### config.mk
export PLATFORM = ihp-sg13g2
export DESIGN_NAME = alu_share_arbiter
export DESIGN_NICKNAME = d
export VERILOG_FILES = /design/src/rtl/alu_share_arbiter_pkg.sv /design/src/rtl/alu_share_arbiter_rr.sv /design/src/rtl/alu_share_arbiter.sv
export SDC_FILE = /design/constraint.sdc
export NUM_CORES = 1
export LEC_CHECK = 0
export BUFFER_PORTS_ARGS = -buffer_cell sg13g2_buf_2
export CAP_MARGIN = 25
export CORE_MARGIN = 25
export CORE_UTILIZATION = 34
export CTS_CLUSTER_DIAMETER = 80
export DETAILED_ROUTE_END_ITERATION = 10
export PLACE_DENSITY = 0.64
export SYNTH_ARGS = -nofsm -noshare
export SYNTH_HDL_FRONTEND = slang
export SYNTH_HIERARCHICAL = 1
export SYNTH_SLANG_ARGS = --single-unit
### constraint.sdc
create_clock -name Clk -period 2.3 [get_ports Clk]
set_input_delay 0.23 -clock Clk [delete_from_list [all_inputs] [get_ports Clk]]
set_output_delay 0.23 -clock Clk [all_outputs]
set_load 0.005 [all_outputs]
### src/rtl/alu_share_arbiter_pkg.sv
// alu_arb_pkg
//   Shared definitions for the two-requester ALU sharing arbiter:
//   FSM state encoding, the 6-bit ALUControl opcodes understood by the
//   shared ALU, the default ALU latency and a one-hot helper.
//   No ports (package).
package alu_arb_pkg;

   typedef enum logic [1:0] {
      ST_IDLE = 2'b00,
      ST_EXEC = 2'b01,
      ST_RESP = 2'b10
   } arb_state_t;

   localparam logic [5:0] OP_ADD = 6'b100000;
   localparam logic [5:0] OP_SUB = 6'b100010;
   localparam logic [5:0] OP_AND = 6'b100100;
   localparam logic [5:0] OP_OR  = 6'b100101;
   localparam logic [5:0] OP_SLT = 6'b101010;

   localparam int ALU_LAT_DEFAULT = 1;

   // Requester index -> one-hot 2-bit vector.
   function automatic logic [1:0] onehot2(input logic idx);
      return idx ? 2'b10 : 2'b01;
   endfunction

endpackage

### src/rtl/alu_share_arbiter_rr.sv
// rr_arbiter_2
//   Two-way round-robin grant logic (purely combinational).
//   Ports:
//     req  [1:0] in  : request bits, bit i = requester i
//     last       in  : index of the requester granted most recently
//     gnt  [1:0] out : one-hot grant (all zero when nobody requests)
//   A lone requester always wins; on a tie the one that was not granted
//   last time wins.
module rr_arbiter_2 (
   input  logic [1:0] req,
   input  logic       last,
   output logic [1:0] gnt
);

   // Grant selection from the request pattern and previous winner.
   always_comb begin
      gnt = 2'b00;
      case (req)
         2'b01:   gnt = 2'b01;
         2'b10:   gnt = 2'b10;
         2'b11:   gnt = last ? 2'b01 : 2'b10;
         default: gnt = 2'b00;
      endcase
   end

endmodule

### src/rtl/alu_share_arbiter.sv
// alu_share_arbiter
//   Shares one ALU between two requesters. A request is accepted in IDLE,
//   its operands are held on the ALU for ALU_LAT cycles (EXEC), the result
//   is captured and offered back to the owning requester (RESP) until it
//   is accepted, after which the arbiter returns to IDLE.
//   Optional build macro: ALU_ARB_STATS_EN enables saturating per-requester
//   grant counters; without it GrantCnt0/GrantCnt1 are tied to zero.
//   Ports:
//     Clk, Reset (async, active-high)
//     ReqValid/ReqReady [1:0]     : request handshake per requester
//     ReqOp [11:0], ReqA/ReqB [63:0] : per-requester opcode / operands
//     RspValid/RspReady [1:0]     : response handshake (RspValid one-hot)
//     RspResult [31:0], RspZero   : response data
//     ALUControl, ALUA, ALUB      : drive the shared ALU
//     ALUResult, ALUZero          : returned by the shared ALU
//     Busy                        : high whenever not IDLE
//     GrantCnt0/GrantCnt1 [15:0]  : grant statistics
module alu_share_arbiter
   import alu_arb_pkg::*;
#(
   parameter int ALU_LAT = ALU_LAT_DEFAULT
) (
   input  logic        Clk,
   input  logic        Reset,
   input  logic [1:0]  ReqValid,
   output logic [1:0]  ReqReady,
   input  logic [11:0] ReqOp,
   input  logic [63:0] ReqA,
   input  logic [63:0] ReqB,
   output logic [1:0]  RspValid,
   input  logic [1:0]  RspReady,
   output logic [31:0] RspResult,
   output logic        RspZero,
   output logic [5:0]  ALUControl,
   output logic [31:0] ALUA,
   output logic [31:0] ALUB,
   input  logic [31:0] ALUResult,
   input  logic        ALUZero,
   output logic        Busy,
   output logic [15:0] GrantCnt0,
   output logic [15:0] GrantCnt1
);

   localparam logic [2:0] LAT_C = ALU_LAT[2:0];

   arb_state_t state_r;
   arb_state_t state_next_s;
   logic [2:0] cnt_r;
   logic       gnt_idx_r;
   logic       last_grant_r;
   logic [1:0] gnt_s;
   logic       grant_fire_s;

   rr_arbiter_2 u_rr (
      .req  (ReqValid),
      .last (last_grant_r),
      .gnt  (gnt_s)
   );

   assign grant_fire_s = (state_r == ST_IDLE) && (ReqValid != 2'b00);

   // FSM state register.
   always_ff @(posedge Clk or posedge Reset) begin
      if (Reset) begin
         state_r <= ST_IDLE;
      end else begin
         state_r <= state_next_s;
      end
   end

   // FSM next-state logic.
   always_comb begin
      state_next_s = state_r;
      case (state_r)
         ST_IDLE: begin
            if (ReqValid != 2'b00) begin
               state_next_s = ST_EXEC;
            end else begin
               state_next_s = ST_IDLE;
            end
         end
         ST_EXEC: begin
            if (cnt_r == 3'd1) begin
               state_next_s = ST_RESP;
            end else begin
               state_next_s = ST_EXEC;
            end
         end
         ST_RESP: begin
            // Only the owner's RspReady completes the handshake.
            if (RspReady[gnt_idx_r]) begin
               state_next_s = ST_IDLE;
            end else begin
               state_next_s = ST_RESP;
            end
         end
         default: state_next_s = ST_IDLE;
      endcase
   end

   // FSM outputs: request accept and busy flag.
   always_comb begin
      ReqReady = 2'b00;
      Busy     = (state_r != ST_IDLE);
      if ((state_r == ST_IDLE) && !Reset) begin
         ReqReady = gnt_s;
      end else begin
         ReqReady = 2'b00;
      end
   end

   // Datapath: operand capture at grant, latency countdown, result capture.
   always_ff @(posedge Clk or posedge Reset) begin
      if (Reset) begin
         ALUControl   <= 6'b000000;
         ALUA         <= 32'h0000_0000;
         ALUB         <= 32'h0000_0000;
         RspResult    <= 32'h0000_0000;
         RspZero      <= 1'b0;
         RspValid     <= 2'b00;
         cnt_r        <= 3'd0;
         gnt_idx_r    <= 1'b0;
         last_grant_r <= 1'b1;
      end else begin
         case (state_r)
            ST_IDLE: begin
               if (grant_fire_s) begin
                  ALUControl   <= gnt_s[1] ? ReqOp[11:6]  : ReqOp[5:0];
                  ALUA         <= gnt_s[1] ? ReqA[63:32]  : ReqA[31:0];
                  ALUB         <= gnt_s[1] ? ReqB[63:32]  : ReqB[31:0];
                  cnt_r        <= LAT_C;
                  gnt_idx_r    <= gnt_s[1];
                  last_grant_r <= gnt_s[1];
               end
            end
            ST_EXEC: begin
               cnt_r <= cnt_r - 3'd1;
               // Counter at 1 marks the cycle the ALU output is valid.
               if (cnt_r == 3'd1) begin
                  RspResult <= ALUResult;
                  RspZero   <= ALUZero;
                  RspValid  <= onehot2(gnt_idx_r);
               end
            end
            ST_RESP: begin
               if (RspReady[gnt_idx_r]) begin
                  RspValid <= 2'b00;
               end
            end
            default: begin
               RspValid <= 2'b00;
            end
         endcase
      end
   end

`ifdef ALU_ARB_STATS_EN
   logic [15:0] grant_cnt0_r;
   logic [15:0] grant_cnt1_r;

   // Saturating grant counters, one per requester.
   always_ff @(posedge Clk or posedge Reset) begin
      if (Reset) begin
         grant_cnt0_r <= 16'h0000;
         grant_cnt1_r <= 16'h0000;
      end else begin
         if (grant_fire_s && gnt_s[0] && (grant_cnt0_r != 16'hFFFF)) begin
            grant_cnt0_r <= grant_cnt0_r + 16'h0001;
         end
         if (grant_fire_s && gnt_s[1] && (grant_cnt1_r != 16'hFFFF)) begin
            grant_cnt1_r <= grant_cnt1_r + 16'h0001;
         end
      end
   end

   assign GrantCnt0 = grant_cnt0_r;
   assign GrantCnt1 = grant_cnt1_r;
`else
   assign GrantCnt0 = 16'h0000;
   assign GrantCnt1 = 16'h0000;
`endif

endmodule

==> run_summary.xml <==
<?xml version="1.0" encoding="UTF-8"?>
<metrics>
  <group name="critical_path">
    <metric name="reg2reg_depth" unit="">5</metric>
    <metric name="crit_path_end_kind" unit="">output pin</metric>
    <metric name="worst-endpoint-required" unit="ns">2.07</metric>
    <metric name="arrival" unit="ns">1.36</metric>
    <metric name="cp_slowest_cell" unit="">sg13g2_a21oi_1</metric>
    <metric name="timing.rr.start" unit="">state_r[0]$_DFF_PP0_</metric>
    <metric name="cp.buffers_inverters" unit="">4</metric>
    <metric name="critical_path_peak_fanout" unit="">6</metric>
    <metric name="regToRegEndpoint" unit="">ALUA[11]$_DFFE_PP0P_</metric>
    <metric name="critPathLaunchType" unit="">flip-flop</metric>
    <metric name="critical_path.top_delay_family" unit="">buffers and inverters</metric>
    <metric name="crit_cells" unit="">6</metric>
    <metric name="timing.critical_path.cells" unit="">inv_1 -&gt; a21oi_1 -&gt; buf_1 -&gt; inv_1 -&gt; nor3_1 -&gt; buf_2</metric>
    <metric name="launch_point_of_the_critical_path" unit="">last_grant_r$_DFFE_PP1P_</metric>
    <metric name="cp_common_cell" unit="">sg13g2_inv_1</metric>
    <metric name="cp_slowest_stage_delay" unit="ns">0.28</metric>
    <metric name="criticalPathCategory" unit="">flip-flop to output pin</metric>
    <metric name="end_point_of_the_critical_path" unit="">ReqReady[1]</metric>
    <metric name="timing.reg2reg.setup_slack" unit="ns">0.80</metric>
  </group>
  <group name="die">
    <metric name="n_tap_cell" unit="">0</metric>
    <metric name="die_area" unit="µm²">48500</metric>
    <metric name="fp-row-count" unit="">44</metric>
    <metric name="dieWidth" unit="µm">220</metric>
    <metric name="dieHeight" unit="µm">220</metric>
    <metric name="num_io_pins" unit="">319</metric>
    <metric name="initial_util" unit="%">35.0</metric>
    <metric name="core" unit="µm²">28200</metric>
  </group>
  <group name="timing">
    <metric name="pins_over_their_fanout_limit" unit="">1</metric>
    <metric name="period_minus_slack" unit="ns">1.59</metric>
    <metric name="final.period_utilization" unit="%">69.3</metric>
    <metric name="slew_headroom" unit="%">82.4</metric>
    <metric name="finalHoldWorstSlack" unit="ns">0.119</metric>
    <metric name="worst_slew_pin_slew" unit="ns">0.440</metric>
    <metric name="final_hold_viol_count" unit="">0</metric>
    <metric name="post_route_clock_skew" unit="ns">0.00611</metric>
    <metric name="totalNegativeSetupSlack" unit="ns">0</metric>
    <metric name="setup_violations" unit="">0</metric>
    <metric name="setup_repair_after_global_routing_missed_its_margin" unit="">false</metric>
    <metric name="final-max-slew-violation-count" unit="">0</metric>
    <metric name="fmax" unit="GHz">0.627</metric>
  </group>
  <group name="power_and_ir_drop">
    <metric name="p_clk_share" unit="%">18.7</metric>
    <metric name="cellInternalPower" unit="mW">6.58</metric>
    <metric name="power_switching_share" unit="%">21.9</metric>
    <metric name="netSwitchingPower" unit="mW">1.85</metric>
    <metric name="p_leak" unit="nW">1050</metric>
    <metric name="combPwrFrac" unit="%">29.9</metric>
    <metric name="design_power_total" unit="mW">8.43</metric>
    <metric name="power.share.sequential" unit="%">51.4</metric>
    <metric name="max_vdd_drop" unit="µV">4400</metric>
    <metric name="pwr_density_cell" unit="nW/µm²">646</metric>
  </group>
  <group name="placement">
    <metric name="place.port_buffers" unit="">286</metric>
    <metric name="finalWeightedCongestion" unit="">0.599</metric>
    <metric name="dpl_cell_area" unit="µm²">12300</metric>
    <metric name="hpwlAfterDp" unit="µm">23000</metric>
    <metric name="numPlacedInstances" unit="">702</metric>
  </group>
  <group name="clocking">
    <metric name="clock_latency" unit="ns">0.30</metric>
    <metric name="cts.clk_slew.worst_paths" unit="ns">0.03</metric>
    <metric name="cts-resized-gates" unit="">0</metric>
    <metric name="post_cts.repair.setup_buffers" unit="">0</metric>
    <metric name="htree_num_levels" unit="">4</metric>
    <metric name="cts-root-buf" unit="">sg13g2_buf_8</metric>
    <metric name="tritoncts" unit="">built</metric>
    <metric name="cts_hold_buffers" unit="">0</metric>
    <metric name="cts_buffer_depth" unit="">2</metric>
    <metric name="clkSinkCount" unit="">112</metric>
    <metric name="tritoncts.num_buffers" unit="">17</metric>
  </group>
  <group name="route">
    <metric name="via_count" unit="">3982</metric>
    <metric name="drt_drc_violations_left" unit="">0</metric>
    <metric name="route.antenna.remaining_nets" unit="">0</metric>
    <metric name="detail_route.iter0.violations" unit="">143</metric>
    <metric name="drt_wl_total" unit="µm">26500</metric>
    <metric name="drt_first_pass_iters" unit="">6</metric>
    <metric name="wl_per_cell" unit="µm">36.9</metric>
    <metric name="route.detailed.vias_per_inst" unit="">5.54</metric>
  </group>
  <group name="global_route">
    <metric name="global_route_wire_length_before_repair" unit="µm">36700</metric>
    <metric name="grt_antenna_before_repair" unit="">0</metric>
    <metric name="first_global_vias" unit="">4330</metric>
    <metric name="grt_usage" unit="%">7.09</metric>
    <metric name="overflow" unit="">0</metric>
    <metric name="maximum_number_of_pins_on_one_net_before_global_route_repair" unit="">17</metric>
  </group>
  <group name="synth">
    <metric name="yosysWarningCount" unit="">4</metric>
    <metric name="mapped_cells" unit="">391</metric>
    <metric name="postSynthAreaPerCell" unit="µm²">25.2</metric>
    <metric name="post_synth_num_cell_types" unit="">23</metric>
    <metric name="sequential_cell_area_fraction_in_the_yosys_report" unit="%">55.6</metric>
    <metric name="syn_area" unit="µm²">9860</metric>
    <metric name="yosys_register_bits" unit="">112</metric>
  </group>
  <group name="cells_and_area">
    <metric name="final_cell_count_no_fill" unit="">719</metric>
    <metric name="finalInstanceArea" unit="µm²">13100</metric>
    <metric name="fraction_of_final_layout_cells_sized_beyond_drive_strength_1" unit="%">43.5</metric>
    <metric name="antennaDiodeCount" unit="">0</metric>
    <metric name="fill_cells" unit="">1613</metric>
    <metric name="syn_to_final_growth" unit="%">32.4</metric>
    <metric name="nets" unit="">900</metric>
  </group>
  <group name="min_path">
    <metric name="class_of_the_worst_hold_path" unit="">input port to flip-flop</metric>
  </group>
  <group name="outcome">
    <metric name="violations" unit="">max-fanout violations</metric>
    <metric name="outcome" unit="">complete, but fails checks</metric>
  </group>
  <group name="job">
    <metric name="max_cap_viol_count" unit="">0</metric>
  </group>
</metrics>
==> flip-flops by register name (all words and copies together), names as in the netlist <==
register,count
cnt_r,3
RspZero,1
ALUA,32
ALUB,32
ALUControl,6
last_grant_r,1
state_r,2
RspValid,2
gnt_idx_r,1
RspResult,32
==> cell usage in the layout, fill, tap and decap left out, types with 4 or more instances in the layout <==
cell	synthesis	final
sg13g2_buf_16	7	16
sg13g2_or3_1	4	4
sg13g2_mux2_1	176	176
sg13g2_dfrbpq_1	112	112
sg13g2_o21ai_1	7	7
sg13g2_buf_1	39	42
sg13g2_tielo	1	32
sg13g2_or2_1	4	4
sg13g2_inv_1	8	7
sg13g2_buf_2	2	293
==> area by class of cell <==
type | count | area (µm²) | area share [%]
clock buffers | 17 | 749 | 5.74
inverters | 8 | 45.4 | 0.348
multi-input cells | 214 | 3560 | 27.3
flip-flops and latches | 112 | 5490 | 42.0
tie cells | 32 | 232 | 1.78
repair buffers | 336 | 2980 | 22.8
==> power by group through the flow <==
stage / Clock, mW / Sequential, mW / Combinational (mW)
floorplan: 0 / 4.30 / 1.66
CTS: 1.61 / 4.36 / 2.57
global placement: 0 / 4.35 / 2.52
detailed placement: 0 / 4.37 / 2.57
finish: 1.57 / 4.34 / 2.52
global route: 1.68 / 4.43 / 2.74
==> worst min path at each step <==
stage          depth (start not counted)  slack, ns                        end                 start
3_3_place_gp                           1       0.31        RspZero$_DFFE_PP0P_   RspZero$_DFFE_PP0P_
5_1_grt                                2       0.09        RspZero$_DFFE_PP0P_               ALUZero
3_5_place_dp                           1       0.31       ALUA[23]$_DFFE_PP0P_  ALUA[23]$_DFFE_PP0P_
2_1_floorplan                          2       0.30       cnt_r[2]$_DFFE_PP0P_  cnt_r[2]$_DFFE_PP0P_
4_1_cts                                2       0.08  RspResult[24]$_DFFE_PP0P_         ALUResult[24]
6_report                               2       0.12  RspResult[24]$_DFFE_PP0P_         ALUResult[24]
==> cell families (layout without fill, tap and decap cells) <==
kind of cell / count (synthesis) / count (layout) / share of synthesized area (%)
AOI/OAI and AO/OA: 9 / 9 / 0.828
buffers and inverters: 64 / 361 / 8.17
DFF: 112 / 112 / 55.6
muxes: 176 / 176 / 32.4
other: 1 / 32 / 0.0736
and+or+nand+nor: 29 / 29 / 2.91
==> through the flow <==
| stage | util, % | worst slack (ns) |
|---|---|---|
| 2_1_floorplan | - | 0.881 |
| 3_3_place_gp | 43.7 | 0.807 |
| 3_5_place_dp | 43.7 | 0.707 |
| 4_1_cts | 46.3 | 0.645 |
| 5_1_grt | 46.3 | 0.563 |
| 6_report | 46.3 | 0.705 |
==> Yosys cell counts <==
cell | instances | area share [%]
sg13g2_nor2_2 | 1 | 0.11
sg13g2_nand4_1 | 2 | 0.22
sg13g2_o21ai_1 | 7 | 0.64
sg13g2_buf_16 | 7 | 3.2
sg13g2_and2_1 | 2 | 0.18
sg13g2_buf_4 | 5 | 0.74
sg13g2_or2_1 | 4 | 0.37
sg13g2_nand3_1 | 2 | 0.18
sg13g2_or3_1 | 4 | 0.52
sg13g2_buf_1 | 39 | 2.9
sg13g2_tielo | 1 | 0.074
sg13g2_nor2b_1 | 3 | 0.28
sg13g2_nand2_1 | 1 | 0.074
sg13g2_nor2_1 | 3 | 0.22
sg13g2_buf_8 | 3 | 0.72
sg13g2_nor3_1 | 3 | 0.28
sg13g2_a21oi_1 | 2 | 0.18
sg13g2_mux2_1 | 176 | 32
sg13g2_or4_1 | 2 | 0.29
sg13g2_nand2b_1 | 2 | 0.18
sg13g2_dfrbpq_1 | 112 | 56
sg13g2_buf_2 | 2 | 0.18
sg13g2_inv_1 | 8 | 0.44
==> routing by layer <==
metal | vias up | global-route usage, % | wire length [µm]
Metal2 | 1876 | 18.2 | 14900
Metal5 | - | 0 | 0
Metal1 | 2064 | - | -
Metal3 | 42 | 11.0 | 11400
Metal4 | 0 | 0 | 247
(Power assumes the default switching activity.)
